==> src/rtl/rot_stream_seq.sv <==
// Command-driven burst sequencer: each accepted command emits the seed followed by
// successive right-rotations of the previous word, on a valid/ready output stream.

module rot_right8 (
    input  logic [7:0] data_i,
    input  logic [2:0] amt_i,
    output logic [7:0] data_o
);
    logic [15:0] dup;

    // Shifting a doubled copy right gives the rotate in the low byte.
    assign dup    = {data_i, data_i} >> amt_i;
    assign data_o = dup[7:0];
endmodule

module rot_stream_seq #(
    parameter int COUNT_W = 4
) (
    input  logic               clk,
    input  logic               rst_n,
    input  logic               in_valid_i,
    output logic               in_ready_o,
    input  logic [7:0]         in_data_i,
    input  logic [2:0]         in_amt_i,
    input  logic               in_dir_i,
    input  logic [COUNT_W-1:0] in_count_i,
    output logic               out_valid_o,
    input  logic               out_ready_i,
    output logic [7:0]         out_data_o,
    output logic               out_last_o,
    output logic               busy_o
);
    typedef enum logic {IDLE, RUN} state_t;

    state_t             state_q, state_d;
    logic [7:0]         data_q, data_d;
    logic [2:0]         step_q, step_d;
    logic [COUNT_W-1:0] rem_q, rem_d;
    logic [7:0]         rot_word;
    logic               accept, xfer, at_last;

    rot_right8 u_rot (
        .data_i (data_q),
        .amt_i  (step_q),
        .data_o (rot_word)
    );

    assign at_last = (rem_q == '0);
    assign accept  = in_valid_i && (state_q == IDLE);
    assign xfer    = out_ready_i && (state_q == RUN);

    always_ff @(posedge clk or negedge rst_n) begin
        if (!rst_n) begin
            state_q <= IDLE;
            data_q  <= '0;
            step_q  <= '0;
            rem_q   <= '0;
        end else begin
            state_q <= state_d;
            data_q  <= data_d;
            step_q  <= step_d;
            rem_q   <= rem_d;
        end
    end

    always_comb begin
        state_d     = state_q;
        data_d      = data_q;
        step_d      = step_q;
        rem_d       = rem_q;
        in_ready_o  = 1'b0;
        out_valid_o = 1'b0;
        out_last_o  = 1'b0;
        busy_o      = 1'b0;
        unique case (state_q)
            IDLE: begin
                in_ready_o = 1'b1;
                if (accept) begin
                    data_d  = in_data_i;
                    // Left rotate by n is right rotate by -n mod 8.
                    step_d  = in_dir_i ? 3'(3'd0 - in_amt_i) : in_amt_i;
                    rem_d   = in_count_i;
                    state_d = RUN;
                end
            end
            RUN: begin
                out_valid_o = 1'b1;
                busy_o      = 1'b1;
                out_last_o  = at_last;
                if (xfer) begin
                    if (at_last) begin
                        state_d = IDLE;
                    end else begin
                        data_d = rot_word;
                        rem_d  = rem_q - 1'b1;
                    end
                end
            end
            default: state_d = IDLE;
        endcase
    end

    assign out_data_o = data_q;
endmodule

==> config.mk <==
export PLATFORM = ihp-sg13g2
export DESIGN_NAME = rot_stream_seq
export DESIGN_NICKNAME = d
export VERILOG_FILES = /design/src/rtl/rot_stream_seq.sv
export SDC_FILE = /design/constraint.sdc
export NUM_CORES = 1
export LEC_CHECK = 0
export BUFFER_PORTS_ARGS = -buffer_cell sg13g2_buf_4
export CAP_MARGIN = 20
export CORE_AREA = 22 22 85 88
export CTS_BUF_LIST = sg13g2_buf_4 sg13g2_buf_8
export CTS_CLUSTER_SIZE = 8
export DETAILED_ROUTE_END_ITERATION = 10
export DIE_AREA = 0 0 107 110
export PLACE_DENSITY = 0.84
export SLEW_MARGIN = 20
export SYNTH_ARGS = -nofsm -noshare
export SYNTH_HDL_FRONTEND = slang
export SYNTH_SLANG_ARGS = --single-unit
==> constraint.sdc <==
create_clock -name clk -period 1.54 [get_ports clk]
set_clock_uncertainty 0.2 [all_clocks]
set_input_delay 0.154 -clock clk [delete_from_list [all_inputs] [get_ports clk]]
set_output_delay 0.154 -clock clk [all_outputs]
set_load 0.03 [all_outputs]
==> ihp-sg13g2_excerpts/config.mk <==
# From ihp-sg13g2/config.mk (excerpt)
# A value set with ?= is a default, which the design's own settings replace.
export DONT_USE_CELLS += \
sg13g2_lgcp_1 \
sg13g2_sighold \
sg13g2_slgcp_1 \
sg13g2_dfrbp_2
export IO_PLACER_V ?= Metal2
export IO_PLACER_H ?= Metal3
export MIN_ROUTING_LAYER    ?= Metal2
export MAX_ROUTING_LAYER    ?= Metal5
==> ihp-sg13g2_excerpts/tech.lef <==
# From ihp-sg13g2/lef/sg13g2_tech.lef (excerpt)
LAYER Metal2
  TYPE ROUTING ;
  DIRECTION VERTICAL ;
  PITCH 0.48 ;
  WIDTH 0.20 ;
END Metal2
LAYER Metal3
  TYPE ROUTING ;
  DIRECTION HORIZONTAL ;
  PITCH 0.42 ;
  WIDTH 0.20 ;
END Metal3
LAYER Metal4
  TYPE ROUTING ;
  DIRECTION VERTICAL ;
  PITCH 0.48 ;
  WIDTH 0.20 ;
END Metal4
LAYER Metal5
  TYPE ROUTING ;
  DIRECTION HORIZONTAL ;
  PITCH 0.42 ;
  WIDTH 0.20 ;
END Metal5
# From ihp-sg13g2/lef/sg13g2_stdcell.lef (excerpt)
SITE CoreSite
  CLASS CORE ;
  SIZE 0.48 BY 3.78 ;
END CoreSite
==> ihp-sg13g2_excerpts/setRC.tcl <==
# From ihp-sg13g2/setRC.tcl (excerpt)
# Resistance in kohm and capacitance in pF, per um of wire. Final timing uses extracted values instead.
set_layer_rc -layer Metal2 -resistance 2.53519E-03 -capacitance 1.69121E-04
set_layer_rc -layer Metal3 -resistance 1.54329E-03 -capacitance 1.82832E-04
set_layer_rc -layer Metal4 -resistance 6.31424E-04 -capacitance 1.66454E-04
set_layer_rc -layer Metal5 -resistance 6.84051E-04 -capacitance 8.57431E-05
set_wire_rc -signal -resistance 2.07259E-03 -capacitance 1.73072E-04
set_wire_rc -clock -resistance 2.48603E-03 -capacitance 1.44812E-04
==> ihp-sg13g2_excerpts/cells.lib <==
/* An excerpt, not the whole library; the values are those that the flow read. Cells: for some kinds
   of gate, the type with the most instances after synthesis (run 1). Some cells of the worst setup
   path after layout (run 1) are included. Some of that path's arcs have their delay table, with
   only the index points near the path's slews and loads. Of an arc's conditions, only those that
   set its delay on the path are kept. Everything else is left out. */
/* ihp-sg13g2/lib/sg13g2_stdcell_typ_1p20V_25C.lib */
library (sg13g2_stdcell_typ_1p20V_25C) {
  delay_model : table_lookup;
  capacitive_load_unit (1,pf);
  leakage_power_unit : "1pW";
  time_unit : "1ns";
  voltage_unit : "1V";
  nom_temperature : 25;
  nom_voltage : 1.2;
  operating_conditions (sg13g2_stdcell_typ_1p20V_25C) {
    process : 1;
    temperature : 25;
    voltage : 1.2;
  }
  lu_table_template (TIMING_DELAY_7x7ds1) {
    variable_1 : input_net_transition;
    variable_2 : total_output_net_capacitance;
  }
  cell (sg13g2_buf_1) {
    area : 7.2576;
    pin (X) {
      direction : "output";
      function : "A";
      max_capacitance : 0.3;
      timing () {
        related_pin : "A";
        timing_sense : positive_unate;
        timing_type : combinational;
        cell_rise (TIMING_DELAY_7x7ds1) {
          index_1 ("0.174, 0.3294, 0.6408");
          index_2 ("0.001, 0.0234");
          values ( \
            "0.103788, 0.170779", \
            "0.132908, 0.202704", \
            "0.172056, 0.249008" \
          );
        }
      }
    }
    pin (A) {
      direction : "input";
      capacitance : 0.00226339;
    }
  }
  cell (sg13g2_dfrbpq_1) {
    area : 48.9888;
    cell_leakage_power : 510.516;
    pin (Q) {
      direction : "output";
      function : "IQ";
      max_capacitance : 0.3;
      timing () {
        related_pin : "CLK";
        timing_sense : non_unate;
        timing_type : rising_edge;
        cell_rise (TIMING_DELAY_7x7ds1) {
          index_1 ("0.0186, 0.0966, 0.174");
          index_2 ("0.0648, 0.108, 0.18");
          values ( \
            "0.336742, 0.456284, 0.655461", \
            "0.374646, 0.494267, 0.693571", \
            "0.400172, 0.519756, 0.718981" \
          );
        }
      }
    }
    pin (CLK) {
      direction : "input";
      capacitance : 0.00276968;
    }
    pin (D) {
      direction : "input";
      capacitance : 0.00141962;
    }
    pin (RESET_B) {
      direction : "input";
      capacitance : 0.00508666;
    }
    ff (IQ,IQN) {
      clear : "RESET_B'";
      clocked_on : "CLK";
      next_state : "D";
    }
  }
  cell (sg13g2_inv_1) {
    area : 5.4432;
    cell_leakage_power : 63.0032;
    pin (Y) {
      direction : "output";
      function : "!(A)";
      max_capacitance : 0.3;
    }
    pin (A) {
      direction : "input";
      capacitance : 0.00286745;
    }
  }
  cell (sg13g2_mux2_1) {
    area : 18.144;
    cell_leakage_power : 246.339;
    pin (X) {
      direction : "output";
      function : "(!S*A0)+(S*A1)";
      max_capacitance : 0.3;
      timing () {
        related_pin : "A0";
        timing_sense : positive_unate;
        timing_type : combinational;
        cell_fall (TIMING_DELAY_7x7ds1) {
          index_1 ("0.0186, 0.0966");
          index_2 ("0.001, 0.0234, 0.039");
          values ( \
            "0.0971854, 0.171616, 0.209093", \
            "0.128783, 0.204304, 0.241968" \
          );
        }
      }
      timing () {
        related_pin : "A1";
        timing_sense : positive_unate;
        timing_type : combinational;
        cell_fall (TIMING_DELAY_7x7ds1) {
          index_1 ("0.0186, 0.0966");
          index_2 ("0.001, 0.0234");
          values ( \
            "0.0969935, 0.171768", \
            "0.128675, 0.204437" \
          );
        }
      }
    }
    pin (A0) {
      direction : "input";
      capacitance : 0.00278055;
    }
    pin (A1) {
      direction : "input";
      capacitance : 0.00288461;
    }
    pin (S) {
      direction : "input";
      capacitance : 0.00505031;
    }
  }
  cell (sg13g2_mux4_1) {
    area : 38.1024;
    pin (X) {
      direction : "output";
      function : "(A0*(!S0*!S1))+(A1*(S0*!S1))+(A2*(!S0*S1))+(A3*(S0*S1))";
      max_capacitance : 0.3;
      timing () {
        related_pin : "S1";
        timing_sense : negative_unate;
        timing_type : combinational;
        when : "(A0 * !A2 * !S0)";
        cell_fall (TIMING_DELAY_7x7ds1) {
          index_1 ("0.0186, 0.0966");
          index_2 ("0.001, 0.0234, 0.039");
          values ( \
            "0.10757, 0.187725, 0.227155", \
            "0.14176, 0.220658, 0.260218" \
          );
        }
      }
    }
    pin (A0) {
      direction : "input";
      capacitance : 0.0027824;
    }
    pin (A1) {
      direction : "input";
      capacitance : 0.00275974;
    }
    pin (A2) {
      direction : "input";
      capacitance : 0.00278105;
    }
    pin (A3) {
      direction : "input";
      capacitance : 0.00284281;
    }
    pin (S0) {
      direction : "input";
      capacitance : 0.00824878;
    }
    pin (S1) {
      direction : "input";
      capacitance : 0.00501805;
    }
  }
  cell (sg13g2_nand2_1) {
    area : 7.2576;
    cell_leakage_power : 81.2456;
    pin (Y) {
      direction : "output";
      function : "!(A*B)";
      max_capacitance : 0.3;
    }
    pin (A) {
      direction : "input";
      capacitance : 0.00288593;
    }
    pin (B) {
      direction : "input";
      capacitance : 0.00297812;
    }
  }
  cell (sg13g2_o21ai_1) {
    area : 9.072;
    cell_leakage_power : 126.64;
    pin (Y) {
      direction : "output";
      function : "!((A1+A2)*B1)";
      max_capacitance : 0.3;
    }
    pin (A1) {
      direction : "input";
      capacitance : 0.00337155;
    }
    pin (A2) {
      direction : "input";
      capacitance : 0.0033406;
    }
    pin (B1) {
      direction : "input";
      capacitance : 0.00320963;
    }
  }
}
Cells and area after synthesis (run 1), for the excerpt's cell types
instances and area
  cell type         count  area (um^2)
  mux2_1            31     562.5
  dfrbpq_1          16     783.8
  mux4_1            8      304.8
  o21ai_1           7      63.5
  nand2_1           5      36.3
  inv_1             4      21.8
  buf_1             3      21.8
  other types (12)  16     250.4
  total             90     2044.8

Slew, load and delay along the final worst setup path (run 1)
With extracted wires. A load is pins plus wire; the timer also models wire resistance, so a delay can differ from the table's value at that load.

launch
  path type = register to register
  clock arrival at the launching flip-flop = 0.1827 ns

arc by arc
  cell type  pins    transitions  input wire delay (ns)  slew at the input (ns)  fanout  load capacitance (pF)  cell delay (ns)  arrival at the output (ns)
  dfrbpq_1   CLK->Q  rise->rise   0.0000                 0.0362                  7       0.0675                 0.3524           0.5352
  buf_1      A->X    rise->rise   0.0005                 0.2764                  3       0.0203                 0.1820           0.7177
  mux4_1     S1->X   rise->fall   0.0003                 0.0932                  2       0.0087                 0.1673           0.8853
  mux2_1     A0->X   fall->fall   0.0001                 0.0548                  1       0.0043                 0.1230           1.0084
  mux2_1     A1->X   fall->fall   0.0000                 0.0390                  1       0.0040                 0.1154           1.1238
  mux2_1     A1->X   fall->fall   0.0000                 0.0377                  1       0.0039                 0.1143           1.2382

end of the path
  arrival time = 1.2382 ns
  required time = 1.4048 ns
  setup slack = 0.1666 ns

==> flow_summary.ini, run 1 <==
[worst_setup_path]
r2r_setup_slack_ps = 170
r2r-start = step_q[1]$_DFFE_PN0P_
r2r_cells = 5
cp.arrival_ps = 1240
worstPathMaxFanout = 7
r2r-end = out_data_o[5]$_DFFE_PN0P_
crit_top_cell = mux2_1
critPathLaunchType = flop
cp_cell_sequence = buf_1, mux4_1, mux2_1, mux2_1, mux2_1
endpoint_kind = flop
crit_path_max_incr_delay_ps = 350
crit_start = step_q[1]$_DFFE_PN0P_
critPathCapture = out_data_o[5]$_DFFE_PN0P_
cp.required_ps = 1400
crit_type = reg -> reg
critPathSlowestCell = dfrbpq_1

[power]
p_per_area_nw_per_um2 = 1050
ir_worst_vdd_v = 0.0107
comb_power_share = 0.527
swShare = 0.308
pwr-share-clk = 0.078
pwr-share-seq = 0.395
intPower_uw = 1860
power_leakage_uw = 0.115
power.switching_uw = 829

[clocking]
cts_buffers = 5
htree_num_levels = 2
cts_resized = 0
clkTransAtPathRegs_ps = 40
clock_latency_ps = 180
root_buffer = buf_4
clockBufferDepth = 2
cts_tree = built
clkSinkCount = 16

[detailed_routing]
route.metal3.wl_mm = 1.76
drc_errors = 0
wire_per_inst_um = 29.5
wl_metal4_um = 56
viasPerCell = 6.25
metal2_length_mm = 2.06
maxUsedRoutingLayer = Metal4
vias = 819
totalWireLength_mm = 3.87
detail_route.first_pass.iterations = 4
first_iter_violations = 36
antenna_left = 0

[yosys]
ys_top_cells_by_count = 31 x mux2_1, 16 x dfrbpq_1, 8 x mux4_1
synth_most_common_cell = mux2_1
synth-seq-area-share = 0.383
avgSynthCellArea_um2 = 22.7
syn-num-nets = 110
synth_seq_cells = 16
synth.cell_area_um2 = 2040
yosysTopAreaCell = dfrbpq_1
synth_area_leaders = dfrbpq_1 38%, mux2_1 28%, mux4_1 15%
netlist_instances = 90
ys.warnings.count = 1
synthDistinctLibCells = 19
synth_top_area_share = 0.383
synth_ff_type = dfrbpq_1

[hold_path]
hp-class = in -> reg

[timing]
finalCriticalPeriod_ps = 1370
hold_viol = 0
slew_headroom = 0.890
maxSlewViolCount = 0
worstMarginPinSlew_ps = 276
rsz0062_at_grt = false
hold-worst-slack_ps = 12.9
finalCritPeriodShare = 0.892
fmax_mhz = 728
finalSetupViolations = 0
drv_fanout = 0
fin_setup_tns_ps = 0

[run_status]
status = finished, final reports clean

[floorplan]
io_pins = 32
die_width_um = 107
die_area_um2 = 11800
die_h_um = 110
core-area_um2 = 4040
core.rowCount = 17
initial_core_util = 0.506
nWellTaps = 0

[placed_design]
dpl-instance-area_um2 = 2430
io_buffers = 31
dp_hpwl_mm = 3.17
place_congestion = 0.510

[job]
drv_cap = 0

[cells_and_area]
drive_gt1_frac = 0.282
syn2layout_area_growth_pct = 24.6
fin_area_um2 = 2550
nets = 153
num_antenna_cells = 0

[grt]
grt_max_degree = 9
antenna_found_initial = 0
track_usage = 0.0499
grt_pass1_vias = 881
grt_pass1_wl_mm = 6.11
overflow = 0
## final cells by class
class                           instances  area [um^2]
Fill cell                             194         1490
Multi-Input combinational cell         64         1110
Sequential cell                        16          784
Timing Repair Buffer                   42          557
Clock buffer                            5         72.6
Inverter                                4         21.8
## placed cells by master (no fill, tap or decap)
master          n
mux2_1         31
or2_1           1
nor2_1          1
and2_1          1
nand3_1         2
nor4_2          1
xor2_1          2
buf_1           8
dlygate4sd3_1   3
mux4_1          8
o21ai_1         7
nand2b_1        1
a21oi_1         1
nor2b_1         2
inv_1           4
dfrbpq_1       16
nand2_1         5
buf_4          36
a221oi_1        1
## registers in the layout, summed over array words and instances (netlist names)
name and flops:
rem_q 4, out_data_o 8, step_q 3, state_q 1
## worst max-delay path, delay by kind of cell (launching register included)
kind     cells  cell delay, ps
mux          4             520
flops        1             350
buf+inv      1             180
## worst min path at each step
| stage | from | endpoint | cells past startpoint |
|---|---|---|---|
| 2_1_floorplan | rst_n | out_data_o[0]$_DFFE_PN0P_ | 0 |
| 5_1_grt | in_amt_i[2] | step_q[2]$_DFFE_PN0P_ | 3 |
| 4_1_cts | in_amt_i[2] | step_q[2]$_DFFE_PN0P_ | 3 |
| 3_5_place_dp | step_q[0]$_DFFE_PN0P_ | step_q[0]$_DFFE_PN0P_ | 1 |
| 6_report | in_amt_i[2] | step_q[2]$_DFFE_PN0P_ | 3 |
| 3_3_place_gp | step_q[0]$_DFFE_PN0P_ | step_q[0]$_DFFE_PN0P_ | 1 |
## routing by layer
metal	vias to the layer above	GRT usage
Metal1	441	-
Metal2	369	0.127
Metal3	9	0.0780
Metal4	0	0
Metal5	-	0
## what timing repair did
action,in CTS,in global routing
endpoints found under the hold margin,3,0
hold buffers,3,0
setup buffers,0,0
## cell families after synthesis
| group | after synthesis | share of synthesized area |
|---|---|---|
| AO/OA/AOI/OAI | 9 | 0.0426 |
| flip-flops | 16 | 0.383 |
| AND/OR/NAND/NOR | 14 | 0.0630 |
| buffers and inverters | 10 | 0.0728 |
| XOR/XNOR | 2 | 0.0142 |
| multiplexers | 39 | 0.424 |
## power groups by stage
stage          clock [uW]  combinational (uW)  sequential, uW
2_1_floorplan           0                1090            1090
3_3_place_gp            0                1380            1060
3_5_place_dp            0                1420            1070
4_1_cts               217                1420            1060
5_1_grt               236                1530            1090
6_report              208                1420            1060
## per-stage QoR
step                      power (uW)  worst slack, ps  utilization  instances
after floorplan                 2190              373            -         90
after global placement          2440              211        0.600        123
after detailed placement        2480              178        0.600        123
after CTS                       2700              166        0.630        131
after global routing            2850             88.8        0.630        131
final                           2690              167        0.630        131
Note: power is estimated with default switching activity, not from simulation.
==> run 2: changes to the inputs <==
==> constraint.sdc (replaced) <==
create_clock -name clk -period 1.5 [get_ports clk]
set_clock_uncertainty 0.2 [all_clocks]
set_input_delay 0.15 -clock clk [delete_from_list [all_inputs] [get_ports clk]]
set_output_delay 0.15 -clock clk [all_outputs]
set_load 0.03 [all_outputs]
==> run 2 against run 1 <==
Global-route usage is 0.063 points higher. Non-clock buffer count stayed put. Power is 3.5% higher. Die area stayed put. Register-to-register slack worse by 60 ps. Sequential power is 4% higher. Worst setup slack worse by 57 ps. Largest power group unchanged.
==> flow_summary.ini, run 2 (synthesis results as in run 1) <==
[cells_and_area]
multi_input_area_um2 = 1110
final_common_cell = buf_4
nets = 153
drive_gt1_frac = 0.290
largest_reg_flops = 8
num_antenna_cells = 0
final-seq-area_um2 = 784
layout_common_cells = 36 x buf_4, 31 x mux2_1, 16 x dfrbpq_1
n_fill_cell = 192
syn2layout_area_growth_pct = 24.7
fin_cells = 131

[worst_setup_path]
cp.required_ps = 1370
endpoint_kind = flop
r2r_cells = 5
crit_type = reg -> reg
critPathLaunchType = flop
worstPathMaxFanout = 7
critPathCapture = out_data_o[5]$_DFFE_PN0P_
cp.arrival_ps = 1260
crit_start = step_q[1]$_DFFE_PN0P_
r2r_setup_slack_ps = 110
r2r-end = out_data_o[5]$_DFFE_PN0P_
r2r-start = step_q[1]$_DFFE_PN0P_

[detailed_routing]
maxUsedRoutingLayer = Metal4
detail_route.first_pass.iterations = 4
wl_metal4_um = 210
drc_errors = 0
wire_per_inst_um = 30.9
metal2_length_mm = 2.11
first_iter_violations = 110
totalWireLength_mm = 4.04
route.metal3.wl_mm = 1.72
viasPerCell = 6.66
vias = 872
antenna_left = 0

[grt]
antenna_found_initial = 0
track_usage = 0.0505
overflow = 0
grt_max_degree = 9
grt_pass1_vias = 894
grt_pass1_wl_mm = 6.18

[clocking]
cts_buffers = 5
htree_num_levels = 2
cts_setup_buffers = 0
clockBufferDepth = 2
root_buffer = buf_4
clkSinkCount = 16
clock_latency_ps = 180
clkTransAtPathRegs_ps = 40
cts_tree = built

[timing]
worstMarginPinSlew_ps = 283
setup_ws_ps = 110
fmax_mhz = 719
slew_headroom = 0.887
finalSetupViolations = 0
fin_setup_tns_ps = 0
finalCritPeriodShare = 0.927
hold_viol = 0
rsz0062_at_grt = false
finalCriticalPeriod_ps = 1390
drv_fanout = 0
maxSlewViolCount = 0

[floorplan]
core.rowCount = 17
die_width_um = 107
initial_core_util = 0.506
die_area_um2 = 11800
core-area_um2 = 4040
io_pins = 32
die_h_um = 110
nWellTaps = 0

[placed_design]
dp_hpwl_mm = 3.30
preCtsSetupSlack_ps = 131
dp.cells = 123
place_congestion = 0.510
io_buffers = 31

[power]
power_leakage_uw = 0.116
ir_worst_vdd_v = 0.00469
p_per_area_nw_per_um2 = 1090
p_total_uw = 2780

[hold_path]
hp-class = in -> reg
hold_depth = 3

[job]
drv_cap = 0

[run_status]
status = finished, final reports clean
run 2: cell types whose count changed in the layout (fill, tap and decap cells not counted):
cell	before	now
buf_2	0	1
buf_1	8	7
run 2: how the worst min path moves through the flow:
stage,start,endpoint,slack [ps]
final,in_amt_i[2],step_q[2]$_DFFE_PN0P_,10
after CTS,in_amt_i[2],step_q[2]$_DFFE_PN0P_,10
after global routing,in_amt_i[2],step_q[2]$_DFFE_PN0P_,5
after detailed placement,step_q[0]$_DFFE_PN0P_,step_q[0]$_DFFE_PN0P_,110
after global placement,step_q[0]$_DFFE_PN0P_,step_q[0]$_DFFE_PN0P_,110
after floorplan,rst_n,out_data_o[0]$_DFFE_PN0P_,50
run 2: final cells by class:
type                            instances  share of cell area
Clock buffer                            5              0.0285
Inverter                                4             0.00854
Multi-Input combinational cell         64               0.436
Sequential cell                        16               0.307
Timing Repair Buffer                   42               0.219
run 2: repair_timing:
action                     in CTS  in global routing
hold buffers                    3                  0
setup endpoints to repair       0                  0
resized for setup               0                  0
hold endpoints to repair        3                  0
run 2: routing by layer:
metal | vias to the layer above | track usage
Metal5 | - | 0
Metal1 | 441 | -
Metal2 | 394 | 0.134
Metal4 | 0 | 0.000408
Metal3 | 37 | 0.0742
run 2: per-stage QoR:
step,hold WS (ps),util,instance area (um^2)
after floorplan,47.0,-,2040
after global placement,110,0.601,2430
after detailed placement,110,0.601,2430
after CTS,11.3,0.631,2550
after global routing,4.77,0.631,2550
final,10.6,0.631,2550
run 2: power by group:
part	switching (uW)	internal, uW
Clock	97.6	122
Combinational	561	904
Sequential	212	884
Total	871	1910
run 2: critical path, stage by stage, from the launching register on:
cell and delay [ps]:
dfrbpq_1 360, buf_1 180, mux4_1 180, mux2_1 130, mux2_1 120, mux2_1 110
==> run 3: changes to the inputs <==
--- a/config.mk
+++ b/config.mk
@@ -7,12 +7,11 @@
 export LEC_CHECK = 0
 export BUFFER_PORTS_ARGS = -buffer_cell sg13g2_buf_4
 export CAP_MARGIN = 20
-export CORE_AREA = 22 22 85 88
+export CORE_UTILIZATION = 35
 export CTS_BUF_LIST = sg13g2_buf_4 sg13g2_buf_8
 export CTS_CLUSTER_SIZE = 8
 export DETAILED_ROUTE_END_ITERATION = 10
-export DIE_AREA = 0 0 107 110
-export PLACE_DENSITY = 0.84
+export PLACE_DENSITY = 0.61
 export SLEW_MARGIN = 20
 export SYNTH_ARGS = -nofsm -noshare
 export SYNTH_HDL_FRONTEND = slang
==> run 3 against run 2 <==
Final area increased by 2.1%. Worst setup slack improved by 45 ps. Via count decreased by 0.57%. Largest cell class unchanged. Largest power group unchanged. Clock-buffer cell count unchanged. Power about the same. Combinational power about the same. Flip-flop and latch count unchanged. Clock power increased by 2%. Critical path depth unchanged. Global-route usage decreased by 0.084 points.
==> flow_summary.ini, run 3 (synthesis results as in run 1) <==
[detailed_routing]
first_iter_violations = 36
vias = 867
maxUsedRoutingLayer = Metal4
wire_per_inst_um = 30.3
wl_metal4_um = 123
drc_errors = 0
viasPerCell = 6.42
antenna_left = 0
route.metal3.wl_mm = 1.89
detail_route.first_pass.iterations = 4
totalWireLength_mm = 4.09
metal2_length_mm = 2.08

[cells_and_area]
n_fill_cell = 316
drive_gt1_frac = 0.281
layout_common_cells = 37 x buf_4, 31 x mux2_1, 16 x dfrbpq_1
num_antenna_cells = 0
largest_reg_flops = 8
syn2layout_area_growth_pct = 27.2
nets = 157
final_common_cell = buf_4

[placed_design]
place_congestion = 0.498
dp_hpwl_mm = 3.24
io_buffers = 31

[timing]
worstMarginPinSlew_ps = 248
slew_headroom = 0.901
drv_fanout = 0
finalCritPeriodShare = 0.897
finalCriticalPeriod_ps = 1350
hold_viol = 0
rsz0062_at_grt = false
fmax_mhz = 743
finalSetupViolations = 0
maxSlewViolCount = 0
fin_setup_tns_ps = 0

[grt]
grt_pass1_wl_mm = 6.54
grt_pass1_vias = 973
antenna_found_initial = 0
overflow = 0
track_usage = 0.0497
grt_max_degree = 9

[power]
power.switching_uw = 855
ir_worst_vdd_v = 0.00427
pwr-share-clk = 0.081
intPower_uw = 1920
comb_power_share = 0.538
p_per_area_nw_per_um2 = 1070
pwr-share-seq = 0.382
power_leakage_uw = 0.197
swShare = 0.308
p_total_uw = 2780

[clocking]
root_buffer = buf_4
cts_buffers = 5
htree_num_levels = 2
cts_resized = 0
clockBufferDepth = 2
clkSinkCount = 16
clock_latency_ps = 190
cts_tree = built
clkTransAtPathRegs_ps = 40
cts_setup_buffers = 0

[worst_setup_path]
cp.required_ps = 1370
cp.arrival_ps = 1220
critPathLaunchType = flop
worstPathMaxFanout = 6
crit_type = reg -> reg
endpoint_kind = flop

[hold_path]
hp-class = in -> reg

[floorplan]
io_pins = 32
core-area_um2 = 5450
die_area_um2 = 12400
core.rowCount = 19
die_h_um = 111
die_width_um = 111
initial_core_util = 0.375
nWellTaps = 0

[job]
drv_cap = 0

[run_status]
status = finished, final reports clean
[run 3: cell count changes in the layout (fill, tap and decap cells not counted)]
cell / before / now
buf_1: 7 / 9
buf_4: 36 / 37
dlygate4sd3_1: 3 / 5
buf_2: 1 / 0
[run 3: power by group through the flow]
stage                     combinational (uW)  sequential, uW  clock (uW)
after global placement                  1480            1060           0
after CTS                               1510            1060         233
after floorplan                         1120            1120           0
final                                   1490            1060         225
after detailed placement                1490            1070           0
after global routing                    1610            1090         252
[run 3: worst paths after layout]
kind | to | start | cells after the start | slack (ps)
worst max-delay path | out_data_o[6]$_DFFE_PN0P_ | step_q[2]$_DFFE_PN0P_ | 5 | 150
worst min-delay path | state_q$_DFF_PN0_ | out_ready_i | 3 | 10
worst max register to register | out_data_o[6]$_DFFE_PN0P_ | step_q[2]$_DFFE_PN0P_ | 5 | 150
worst min register to register | step_q[0]$_DFFE_PN0P_ | step_q[0]$_DFFE_PN0P_ | 1 | 130
max in group asynchronous | rem_q[2]$_DFFE_PN0P_ | rst_n | 3 | 480
min in group asynchronous | state_q$_DFF_PN0_ | rst_n | 2 | 300
[run 3: critical path, cell delays in order (launching register included)]
cell and delay (ps):
dfrbpq_1 290, buf_1 190, mux4_1 180, mux2_1 140, mux2_1 120, mux2_1 110
[run 3: area by class of cell]
type | instances | area (um^2) | area share
timing repair buffer | 46 | 611 | 0.235
clock buffer | 5 | 72.6 | 0.0279
multi-input combinational | 64 | 1110 | 0.427
inverter | 4 | 21.8 | 0.00837
sequential | 16 | 784 | 0.301
[run 3: timing repair]
item                                   4_1_cts  5_1_grt
hold buffers                                 5        0
setup endpoints to repair                    0        0
endpoints found under the hold margin        5        0
[run 3: per-stage QoR]
step / hold WS (ps) / setup WS [ps] / util / cell area, um^2 / instances
finish: 11.6 / 155 / 0.478 / 2600 / 135
global route: 30.1 / 77.4 / 0.478 / 2600 / 135
CTS: 10.2 / 153 / 0.478 / 2600 / 135
detailed placement: 120 / 172 / 0.449 / 2450 / 125
global placement: 109 / 218 / 0.449 / 2450 / 125
floorplan: 47.0 / 333 / - / 2040 / 90
[run 3: layer usage]
metal / global-route usage / vias to the layer above
Metal1: - / 448
Metal2: 0.120 / 397
Metal3: 0.0832 / 22
Metal4: 0 / 0
Metal5: 0 / -
